--- src/rtl/online_pkg.sv ---
// Shared types and constants for the radix-2 online residual/digit-select block.
package online_pkg;

   localparam int unsigned RES_W = 18;

   typedef enum logic {IDLE, ITER} state_t;

   typedef struct packed {
      logic p;
      logic n;
   } sdigit_t;

   localparam logic signed [3:0] EST_POS = 4'sd2;
   localparam logic signed [3:0] EST_NEG = -4'sd3;

   // est is in units of 1/4: +1 at est >= 1/2, -1 at est <= -3/4
   function automatic sdigit_t select_digit(input logic signed [3:0] est);
      sdigit_t d;
      d = '0;
      if (est >= EST_POS)
         d.p = 1'b1;
      else if (est <= EST_NEG)
         d.n = 1'b1;
      return d;
   endfunction

endpackage

--- src/rtl/online_residual_select_otfc_conv.sv ---
// On-the-fly conversion (Q/QM) of the signed-digit stream; present only when
// ONLINE_OTFC_EN is defined.
`ifdef ONLINE_OTFC_EN
module otfc_conv #(
   parameter int unsigned NDIG = 16
) (
   input  logic            clk,
   input  logic            rst,
   input  logic            clr,
   input  logic            en,
   input  logic            dig_p,
   input  logic            dig_n,
   output logic [NDIG-1:0] q
);

   logic [NDIG-1:0] r_q;
   logic [NDIG-1:0] r_qm;

   // r_qm tracks r_q - 1 over the digits seen so far
   always_ff @(posedge clk) begin
      if (rst || clr) begin
         r_q  <= '0;
         r_qm <= '0;
      end else if (en) begin
         if (dig_p) begin
            r_q  <= {r_q[NDIG-2:0], 1'b1};
            r_qm <= {r_q[NDIG-2:0], 1'b0};
         end else if (dig_n) begin
            r_q  <= {r_qm[NDIG-2:0], 1'b1};
            r_qm <= {r_qm[NDIG-2:0], 1'b0};
         end else begin
            r_q  <= {r_q[NDIG-2:0], 1'b0};
            r_qm <= {r_qm[NDIG-2:0], 1'b1};
         end
      end
   end

   assign q = r_q;

endmodule
`endif

--- src/rtl/online_residual_select.sv ---
// Radix-2 online iteration controller: residual register, digit selection and
// shifted carry-save feedback. Optional ONLINE_OTFC_EN adds Q/QM result conversion.
module online_residual_select
   import online_pkg::*;
#(
   parameter int unsigned W     = RES_W,
   parameter int unsigned NDIG  = 16,
   parameter int unsigned DELTA = 2
) (
   input  logic            clk,
   input  logic            rst,
   input  logic            start,
   input  logic [W-1:0]    ws_in,
   input  logic [W-1:0]    wc_in,
   output logic [W-1:0]    ws_fb,
   output logic [W-1:0]    wc_fb,
   output logic            busy,
   output logic            digit_valid,
   output logic            digit_p,
   output logic            digit_n,
   output logic            done,
   output logic [NDIG-1:0] result
);

   localparam int unsigned NITER = DELTA + NDIG;
   localparam int unsigned CW    = $clog2(NITER);
   localparam int unsigned LAST  = NITER - 1;

   state_t            r_state;
   logic [CW-1:0]     r_count;

   logic signed [3:0] w_est;
   sdigit_t           w_sel;
   sdigit_t           w_z;
   logic              w_sel_en;
   logic              w_t0;
   logic              w_start_acc;

   assign w_est    = $signed(ws_in[W-1:W-4] + wc_in[W-1:W-4]);
   assign w_sel_en = (r_count >= CW'(DELTA));
   assign w_sel    = select_digit(w_est);
   assign w_z      = w_sel_en ? w_sel : '0;

   // Only bit 0 of (top2 sum - z) mod 4 survives the shift; subtracting +-1 just flips it.
   assign w_t0 = ws_in[W-2] ^ wc_in[W-2] ^ (w_z.p | w_z.n);

   // The done cycle is already IDLE; holding off there leaves one idle cycle before restart.
   assign w_start_acc = (r_state == IDLE) && start && !done;

   always_ff @(posedge clk) begin
      if (rst) begin
         r_state     <= IDLE;
         r_count     <= '0;
         ws_fb       <= '0;
         wc_fb       <= '0;
         busy        <= 1'b0;
         digit_valid <= 1'b0;
         digit_p     <= 1'b0;
         digit_n     <= 1'b0;
         done        <= 1'b0;
      end else begin
         digit_valid <= 1'b0;
         digit_p     <= 1'b0;
         digit_n     <= 1'b0;
         done        <= 1'b0;
         case (r_state)
            IDLE: begin
               if (w_start_acc) begin
                  ws_fb   <= '0;
                  wc_fb   <= '0;
                  r_count <= '0;
                  busy    <= 1'b1;
                  r_state <= ITER;
               end
            end
            ITER: begin
               ws_fb       <= {w_t0, ws_in[W-3:0], 1'b0};
               wc_fb       <= {1'b0, wc_in[W-3:0], 1'b0};
               digit_valid <= w_sel_en;
               digit_p     <= w_z.p;
               digit_n     <= w_z.n;
               if (r_count == CW'(LAST)) begin
                  done    <= 1'b1;
                  busy    <= 1'b0;
                  r_state <= IDLE;
               end else begin
                  r_count <= r_count + CW'(1);
               end
            end
            default: r_state <= IDLE;
         endcase
      end
   end

`ifdef ONLINE_OTFC_EN
   logic w_dig_en;
   assign w_dig_en = (r_state == ITER) && w_sel_en;

   otfc_conv #(
      .NDIG(NDIG)
   ) u_otfc (
      .clk  (clk),
      .rst  (rst),
      .clr  (w_start_acc),
      .en   (w_dig_en),
      .dig_p(w_z.p),
      .dig_n(w_z.n),
      .q    (result)
   );
`else
   assign result = '0;
`endif

endmodule
--- config.mk ---
export PLATFORM = ihp-sg13g2
export DESIGN_NAME = online_residual_select
export DESIGN_NICKNAME = d
export VERILOG_FILES = /design/src/rtl/online_pkg.sv /design/src/rtl/online_residual_select_otfc_conv.sv /design/src/rtl/online_residual_select.sv
export SDC_FILE = /design/constraint.sdc
export NUM_CORES = 1
export LEC_CHECK = 0
export BUFFER_PORTS_ARGS = -buffer_cell sg13g2_buf_2
export CORE_MARGIN = 25
export CORE_UTILIZATION = 29
export DETAILED_ROUTE_END_ITERATION = 10
export PLACE_DENSITY = 0.63
export SLEW_MARGIN = 10
export SYNTH_ARGS = -nofsm -noshare
export SYNTH_HDL_FRONTEND = slang
export SYNTH_SLANG_ARGS = --single-unit
--- constraint.sdc ---
create_clock -name clk -period 1.28 [get_ports clk]
set_clock_uncertainty 0.05 [all_clocks]
set_input_delay 0.32 -clock clk [delete_from_list [all_inputs] [get_ports clk]]
set_output_delay 0.32 -clock clk [all_outputs]
set_load 0.01 [all_outputs]
Word-level counts from Yosys, hierarchy flattened
Index checks and enable logic that the tools add are counted.
W data, S select, Z words.
{"block": "totals", "reg_bits": 47, "elab_cells": 45, "out_inout_bits": 57, "input_bits": 39}
{"block": "classes", "add_sub_neg": 2, "bitwise_logic": 4, "n_eq_ne": 4, "muxes": 17, "n_lt_le_gt_ge": 3, "n_reduce_logical": 6}
{"op": "$pmux W18 S2", "n": 2}
{"op": "$mux W18", "n": 1}
{"op": "$mux W5", "n": 2}
{"op": "$pmux W5 S2", "n": 1}
{"op": "$mux W1", "n": 8}
{"op": "$add A5 B1 Y5 const B", "n": 1}
{"op": "$eq A5 B5 Y1 const B", "n": 1}
{"op": "$ge A5 B2 Y1 const B", "n": 1}
{"op": "$add A4 B4 Y4", "n": 1}
{"op": "$ge A4 B3 Y1 const B", "n": 1}
{"op": "$le A4 B3 Y1 const B", "n": 1}
{"op": "$ne A2 B2 Y1 const B", "n": 2}
{"op": "$pmux W1 S2", "n": 2}
{"op": "$reduce_and A2 Y1", "n": 2}
{"op": "$logic_and A1 B1 Y1", "n": 2}
{"op": "$mux W2", "n": 1}
{"op": "$ne A2 B1 Y1 const B", "n": 1}
{"op": "$reduce_or A2 Y1", "n": 1}
{"op": "$xor A1 B1 Y1", "n": 2}
{"op": "$logic_not A1 Y1", "n": 1}
{"op": "$not A1 Y1", "n": 1}
{"op": "$or A1 B1 Y1", "n": 1}

Longest topological paths before layout
Gate-level depths: netlist (run 1).
{"block": "depth", "word_depth": 8, "depth_mapped": 6, "mapped_depth_nobuf": 6}

Worst setup path before layout (run 1)
OpenSTA, ideal clock, no wires.
{"block": "synth_timing", "path_type": "input to register", "from": "in ws_in[14]", "to": "reg ws_fb[17]", "n_path_buf": 0, "required_ns": 1.109, "arrival_time_ns": 1.147, "stages": 6, "setup_ns": 0.121, "path_slack_ns": -0.038, "cell_sequence": "nand3_1 > a221oi_1 > or3_1 > nand4_1 > and4_1 > or3_1"}
{"block": "synth_via", "elab_chain_len": 8, "word_cells_on_any_way": 10, "cone_classes": "add/sub: 1; order compare: 2; mux: 5; bitwise: 2"}
{"item": "start, declared", "line_no": "online_residual_select.sv:13", "rtl": "input logic [W-1:0] ws_in,"}
{"item": "$add A4 B4 Y4 (*)", "line_no": "online_residual_select.sv:39", "rtl": "assign w_est = $signed(ws_in[W-1:W-4] + wc_in[W-1:W-4]);"}
{"item": "$le A4 B3 Y1", "line_no": "online_pkg.sv:22", "rtl": "else if (est <= EST_NEG)"}
{"item": "$mux W1", "line_no": "online_pkg.sv:22"}
{"item": "$mux W1", "line_no": "online_pkg.sv:20", "rtl": "if (est >= EST_POS)"}
{"item": "$mux W2 (*)", "line_no": "online_residual_select.sv:42", "rtl": "assign w_z = w_sel_en ? w_sel : '0;"}
{"item": "$or A1 B1 Y1 (*)", "line_no": "online_residual_select.sv:45", "rtl": "assign w_t0 = ws_in[W-2] ^ wc_in[W-2] ^ (w_z.p | w_z.n);"}
{"item": "$xor A1 B1 Y1 (*)", "line_no": "online_residual_select.sv:45"}
{"item": "$pmux W18 S2 (*)", "line_no": "online_residual_select.sv:66", "rtl": "case (r_state)"}
{"item": "end signal, assigned", "line_no": "online_residual_select.sv:77", "rtl": "ws_fb <= {w_t0, ws_in[W-3:0], 1'b0};"}
{"item": "end, declared", "line_no": "online_residual_select.sv:15", "rtl": "output logic [W-1:0] ws_fb,"}
Mark *: on every way between the ends. The rest lies on a longest branch, timed or not.
A chain may end at the register's enable or synchronous reset.

Worst setup path in the final report (run 1)
{"block": "layout_timing", "from": "in wc_in[16]", "to": "reg ws_fb[17]"}
{"block": "layout_via", "elab_chain_len": 8, "word_cells_on_any_way": 11, "cone_classes": "add/sub: 1; order compare: 2; mux: 5; bitwise: 3"}
{"item": "start, declared", "line_no": "online_residual_select.sv:14", "rtl": "input logic [W-1:0] wc_in,"}
{"item": "$add A4 B4 Y4", "line_no": "online_residual_select.sv:39"}
{"item": "$le A4 B3 Y1", "line_no": "online_pkg.sv:22"}
{"item": "$mux W1", "line_no": "online_pkg.sv:22"}
{"item": "$mux W1", "line_no": "online_pkg.sv:20"}
{"item": "$mux W2", "line_no": "online_residual_select.sv:42"}
{"item": "$or A1 B1 Y1", "line_no": "online_residual_select.sv:45"}
{"item": "$xor A1 B1 Y1 (*)", "line_no": "online_residual_select.sv:45"}
{"item": "$pmux W18 S2 (*)", "line_no": "online_residual_select.sv:66"}
Marks and branches as above.

==> results.md, run 1 <==
* Initial antenna violation count at 0
* Top Ports at between 90 and 100
* Mean Syn Cell Area at around 17 sq um
* Combinational share of power at 9.4%
* Share of cells above drive strength 1 at roughly 26%
* Peak supply drop at slightly above 6000 uV
* Sequential fraction of the synthesis area at 59.60%
* Crit Path Class: input port to flip-flop
* # Taps at 0
* Area Growth Syn to Fin at 38.82%
* Critical path depth at 7
* Max frequency at between 0.8 and 0.9 GHz
* DP Worst Slack at -211.0 ps
* Buf/Inv on CP at 1
* Post-synth top flop: dfrbpq_1
* # port buffers at 76
* Min cycle time layout at ~1200 ps
* Final period util at 97.01%
* Cell Area, Synth at 3618 sq um
* First DRT Iteration DRCs at 78
* Switch share at 17.42%
* LEAKAGE at roughly 450 nW
* Clk buf depth at 2
* Via density at approximately 4.7
* CTS Buf Count at 9
* Largest family of logic cells by synthesized area: simple AND/OR/NAND/NOR gates
* Post-synth top cells: dfrbpq_1, inv_1, a22oi_1
* Cell-internal power at between 2 and 2.5 mW
* Max cap viols at 0
* Cell variety after synth at 24
* Gr usage total at under 10%
* Cells after synthesis at 210
* Outcome: finished clean
* Top delay family on crit path: simple AND/OR/NAND/NOR gates
* Worst path cell trace: buf_2 -> xnor2_1 -> nor3_1 -> nor4_2 -> nand4_1 -> and4_1 -> or3_1
* Yosys top cell by area: dfrbpq_1
* Area share of the largest cell type after synthesis at around 60%
* Hold Path Depth at 3
* WL/cell at between 20 and 25 microns
* Placer Congestion at about 0.53
* DRT antenna net count at 0
* Final max-slew violation count at 0
* Htree depth at 3
* Via count at between 1500 and 2000
* # DRC at 0
* R2R cell count at 7
* Skew-Pair Late Insertion Delay at ~230 ps
* PnR worst setup slack at roughly 38 ps
* Util after Layout at between 40 and 50%
* Starting Density at about 30%
* Power Dens Cells at roughly 560 nW/um^2
* FP Rows at 29
* CTS tree: done
* Worst EP arrival at 1310 ps
* Vias in the first global route at 1849
* Slew @ Worst Pin at approximately 220 ps
* First-pass GRT wire length at around 13 mm
* Final setup viols at 0
* CP peak stage delay at 190 ps
* First-pass DRT Iterations at 4
* Routed WL at roughly 8.6 mm
* Hpwl dp at ~7.1 mm
* Area contributors post-synth: dfrbpq_1, a22oi_1, buf_1
* Fillers at 815
* Top-count cell post-synth: dfrbpq_1
* Largest net degree at the start of global routing at 9
* Fin. Hold Viols at 0
* Fin nets at about 410
* Area share of and/or/nand/nor cells after synthesis at around 14%
* WP data required at approximately 1400 ps
* Clk sinks at 44
* N_diodes at 0
* GR Overflow Total at 0
* Die Width at 161.7 microns
* XOR/XNOR Fraction of Synth Area at under 10%
* FF+latch count, synth at 44
* Mux cell area share after synthesis at 0%
* Setup crit start kind: input port
* Max-fanout violation count at 0
* Complex-gate fraction of the synthesized area at between 10% and 20%
* Number of synthesis warnings at 1
* Slowest cell on crit path: xnor2_1
* Sequential power share at roughly 69%
* Clock power frac at 21.2%
* Cts repair resizes at 0
* Hold crit path type: input port to flip-flop
* Clock-pin transition on the worst setup and hold timing paths at about 50 ps
* Max-slew headroom at 91.37%
* Core area at around 12000 sq um
* Clock Tree Root: buf_4
* Nature of the critical path endpoint: flip-flop
* DIE AREA at 26150 sq um
* Worst-path maximum fanout at 6
* Die Y at around 160 microns
* Switching Power at just under 0.5 mW
[metrics by stage]
step	cells	TNS, ps	hold WS, ps	total power, mW	cell area [sq um]
floorplan	271	-27.49	251.9	2.094	4061
finish	372	0	215.9	2.795	5022
global placement	357	-157.8	236.7	2.220	4854
global route	372	-7.618	187.1	2.927	5022
CTS	370	0	195.7	2.834	5006
detailed placement	357	-290.5	241.1	2.225	4854
[registers in the layout, indices dropped and copies added (netlist names)]
| name | cells |
|---|---|
| r_count | 5 |
| digit_n | 1 |
| r_state | 1 |
| digit_p | 1 |
| done | 1 |
| ws_fb | 17 |
| wc_fb | 16 |
| digit_valid | 1 |
| busy | 1 |
[power by group through the flow]
stage	logic, mW	registers, mW	clock network (mW)
after floorplan	0.123	1.97	0
after detailed placement	0.259	1.97	0
after CTS	0.260	1.94	0.635
final	0.262	1.94	0.592
after global routing	0.296	1.94	0.690
after global placement	0.255	1.96	0
[cells in the final DEF, fill, tap and decap left out, drive strengths merged]
| cell type | instances |
|---|---|
| and4 | 4 |
| buf | 125 |
| nor4 | 2 |
| and2 | 4 |
| nor2 | 9 |
| xnor2 | 3 |
| dfrbpq | 44 |
| nand3b | 2 |
| or3 | 3 |
| nor3 | 9 |
| nor2b | 3 |
| tiehi | 44 |
| xor2 | 3 |
| nand3 | 4 |
| inv | 40 |
| a22oi | 32 |
| nand2b | 4 |
| o21ai | 5 |
| tielo | 19 |
| nand2 | 3 |
| nand4 | 4 |
| a21oi | 4 |
| a221oi | 2 |
[per-layer routing]
layer   vias to the layer above  track usage, %  routed length [microns]
Metal1                      989               -                        -
Metal2                      745           11.07                     4521
Metal3                       14           7.624                     4001
Metal4                        0               0                       55
Metal5                        -               0                        0
[worst reg2reg max path, stage by stage (launching register included)]
cell and delay (ps):
dfrbpq_1 180, nand2b_1 90, nand2b_1 120, nor2_1 110, buf_2 150, buf_2 150
a22oi_1 80, inv_1 40
[timing repair]
item,CTS,global route
hold buffers,0,0
endpoints found under the setup margin,0,1
setup buffers,0,2
[final cells by class]
cell class	instances	area (sq um)	area share [%]
inverter	36	196.0	3.902
clock buffer	9	130.6	2.601
multi-input combinational	100	1049	20.88
sequential	44	2156	42.92
tie	63	457.2	9.104
clock inverter	4	21.77	0.4335
timing repair buffer	116	1012	20.16
[cells by family (layout without fill, tap and decap cells)]
group,after synthesis,count (layout)
xor+xnor,6,6
buf+inv,64,165
compound gates,43,43
other cells,2,63
flops,44,44
simple gates,51,51
[final timing paths]
kind                                 from         to  slack, ps
worst min register to register   ws_fb[7]   ws_fb[7]        250
worst min-delay path             wc_in[1]   wc_fb[2]        220
worst max register to register       done   wc_fb[9]        190
worst max-delay path            wc_in[16]  ws_fb[17]         40
Power figures use the tool's default switching activity.
==> run 2, diff against run 1 <==
ABC_AREA = 1   (was default)
==> run 2 against run 1 <==
Global-route usage shrank 0.24 points. Final cell count shrank 6.5%. Clock power shrank 3%. Highest routed layer unchanged. Critical endpoint is now r_count[4]. Utilization shrank 2.0 points. First-iteration DRC count shrank 46%. Critical path type is now flip-flop to flip-flop.
==> results.md, run 2 <==
* Core area at 12150 sq um (unchanged)
* Commonest non-fill, non-tap cell in the layout: buf_2 (unchanged)
* Top Ports at 96 (unchanged)
* Power Dens Cells at 583.1 nW/um^2 (was 556.4 nW/um^2)
* DIE AREA at 26050 sq um (was 26150 sq um)
* # Taps at 0 (unchanged)
* Cell variety after synth at 23 (was 24)
* Cts repair resizes at 0 (unchanged)
* Area share of and/or/nand/nor cells after synthesis at 17.14% (was 13.90%)
* Crit Path Class: flip-flop to flip-flop (was input port to flip-flop)
* Skew-Pair Late Insertion Delay at 220 ps (was 230 ps)
* Placer Congestion at 0.5292 (was 0.5311)
* # port buffers at 76 (unchanged)
* Fin nets at 385 (was 409)
* CTS tree: done (unchanged)
* Post-synth top cells: dfrbpq_1, nor2_1, a22oi_1 (was dfrbpq_1, inv_1, a22oi_1)
* Hold crit path type: input port to flip-flop (unchanged)
* Cell Area, Synth at 3600 sq um (was 3618 sq um)
* Via count at 1664 (was 1748)
* Util after Layout at 39.29% (was 41.32%)
* Max-fanout violation count at 0 (unchanged)
* Htree depth at 3 (unchanged)
* Area share of the largest cell type after synthesis at 59.90% (was 59.60%)
* Hpwl dp at 7.088 mm (was 7.129 mm)
* XOR/XNOR Fraction of Synth Area at 1.613% (was 2.408%)
* Clock power frac at 20.5% (was 21.2%)
* Nature of the critical path endpoint: flip-flop (unchanged)
* Placed Area at 4623 sq um (was 4854 sq um)
* Max-slew headroom at 91.65% (was 91.37%)
* Combinational share of power at 9.7% (was 9.4%)
* Largest Register: ws_fb (unchanged)
* Cells after synthesis at 213 (was 210)
* First-pass DRT Iterations at 4 (unchanged)
* Setup crit start kind: flip-flop (was input port)
* Final period util at 89.05% (was 97.01%)
* Final max-slew violation count at 0 (unchanged)
* Sequential power share at 69.8% (was 69.4%)
* Max reg flops at 17 (unchanged)
* Post-synth top flop: dfrbpq_1 (unchanged)
* Starting Density at 29.62% (was 29.77%)
* Via density at 4.782 (was 4.699)
* LEAKAGE at 475.6 nW (was 454.7 nW)
* DRT antenna net count at 0 (unchanged)
* Largest net degree at the start of global routing at 9 (unchanged)
* Yosys top cell by area: dfrbpq_1 (unchanged)
* Top-count cell post-synth: dfrbpq_1 (unchanged)
* Biggest registers after layout: ws_fb: 17 flops, wc_fb: 16 flops, r_count: 5 flops (unchanged)
* Die Y at 161.4 microns (was 161.7 microns)
* # DRC at 0 (unchanged)
* R2R cell count at 9 (was 7)
* Final hold slack at 245.1 ps (was 215.9 ps)
* Fillers at 797 (was 815)
* Post-CTS Setup Bufs at 0 (unchanged)
* Slew @ Worst Pin at 209.4 ps (was 216.3 ps)
* N_diodes at 0 (unchanged)
* Mux cell area share after synthesis at 0% (unchanged)
* Area Growth Syn to Fin at 32.66% (was 38.82%)
* Mean Syn Cell Area at 16.90 sq um (was 17.23 sq um)
* Post-Layout Inst Area at 4776 sq um (was 5022 sq um)
* Worst-path maximum fanout at 7 (was 6)
* Peak supply drop at 7801 uV (was 6094 uV)
* Fin. Hold Viols at 0 (unchanged)
* Routed WL at 8.392 mm (was 8.578 mm)
* Switching Power at 0.4842 mW (was 0.4868 mW)
* Most frequent cells in the layout: buf_2, dfrbpq_1, tiehi, nor2_1, a22oi_1 (was buf_2, dfrbpq_1, tiehi, inv_1, a22oi_1)
* Clock-pin transition on the worst setup and hold timing paths at 50 ps (about the same)
* Cell-internal power at 2.300 mW (was 2.307 mW)
* Complex-gate fraction of the synthesized area at 12.67% (was 12.66%)
* Clk buf depth at 2 (unchanged)
* Total negative slack for setup checks at 0 ps (unchanged)
* FP Rows at 29 (unchanged)
* FF-to-FF setup slack at 140 ps (was 190 ps)
* Clk sinks at 44 (unchanged)
* Clock Tree Root: buf_4 (unchanged)
* Vias in the first global route at 1804 (was 1849)
* Gr usage total at 4.338% (was 4.581%)
* Sequential fraction of the synthesis area at 59.90% (was 59.60%)
* Share of cells above drive strength 1 at 28.74% (was 25.81%)
* First-pass GRT wire length at 12.33 mm (was 12.81 mm)
* WP data required at 1340 ps (was 1350 ps)
* GR Overflow Total at 0 (unchanged)
* Largest family of logic cells by synthesized area: simple AND/OR/NAND/NOR gates (unchanged)
* CTS Buf Count at 9 (unchanged)
* PnR worst setup slack at 140.2 ps (was 38.31 ps)
* Area contributors post-synth: dfrbpq_1, a22oi_1, nor2_1 (was dfrbpq_1, a22oi_1, buf_1)
* Max frequency at 0.8773 GHz (was 0.8054 GHz)
* Worst EP arrival at 1200 ps (was 1310 ps)
* Switch share at 17.39% (was 17.42%)
* Hold Path Depth at 3 (unchanged)
* Unrepaired setup endpoints after global routing: false
* Number of synthesis warnings at 1 (unchanged)
* Initial antenna violation count at 0 (unchanged)
* FF+latch count, synth at 44 (unchanged)
* DP Worst Slack at -30.34 ps (was -211.0 ps)
* WL/cell at 24.11 microns (was 23.06 microns)
* CTS Hold Buffers Added at 0 (unchanged)
* First DRT Iteration DRCs at 42 (was 78)
* Outcome: finished clean (unchanged)
* Die Width at 161.4 microns (was 161.7 microns)
* Max cap viols at 0 (unchanged)
* Min cycle time layout at 1140 ps (was 1242 ps)
* Final setup viols at 0 (unchanged)
## run 2: cell types whose count changed after synthesis, sizes merged, moves of 4 or more
cell / before / now
nor2: 9 / 44
inv: 36 / 13
nand2: 3 / 20
nor3: 9 / 3
and4: 4 / 0
nand2b: 4 / 0
nand4: 4 / 0
## run 2: power by group through the flow
stage                     registers (mW)  logic (mW)  clock network [mW]
after floorplan                     1.97       0.152                   0
after global placement              1.97       0.263                   0
after detailed placement            1.97       0.266                   0
after CTS                           1.94       0.268               0.601
after global routing                1.94       0.302               0.664
final                               1.94       0.269               0.572
## run 2: through the flow
step	total power [mW]	std cells
6_report	2.784	348
5_1_grt	2.911	348
4_1_cts	2.812	348
3_5_place_dp	2.235	335
3_3_place_gp	2.230	335
2_1_floorplan	2.125	274
## run 2: area by class of cell
type	instances	area, sq um	area share, %
tie	63	457.2	9.574
timing repair buffer	91	805.6	16.87
multi-input combinational	124	1132	23.71
clock inverter	4	21.77	0.4559
inverter	13	72.58	1.520
clock buffer	9	130.6	2.736
sequential	44	2156	45.14
## run 2: final timing paths
check | start | to
hold reg to reg | ws_fb[17] | ws_fb[17]
setup reg to reg | r_state | r_count[4]
hold / removal | wc_in[10] | wc_fb[11]
setup / recovery | r_state | r_count[4]
## run 2: per-layer routing
| layer | GRT usage [%] | routed length, microns | vias to the layer above |
|---|---|---|---|
| Metal1 | - | - | 932 |
| Metal2 | 10.38 | 4534 | 726 |
| Metal3 | 7.303 | 3845 | 6 |
| Metal4 | 0 | 12 | 0 |
| Metal5 | 0 | 0 | - |
## run 2: cell families (layout without fill, tap and decap cells)
group / count (synthesis) / in the layout
AND/OR/NAND/NOR: 76 / 76
other: 2 / 63
XOR/XNOR: 4 / 4
flip-flops: 44 / 44
buffers and inverters: 43 / 117
AO/OA/AOI/OAI: 44 / 44
## run 2: critical path, cell delays in order (launching register included)
cell and delay [ps]:
dfrbpq_1 230, nand3b_1 130, inv_1 70, a21oi_1 60
nor2b_2 90, nand2_2 70, nor2b_2 80, nand2_1 100
o21ai_1 110, a21oi_1 40
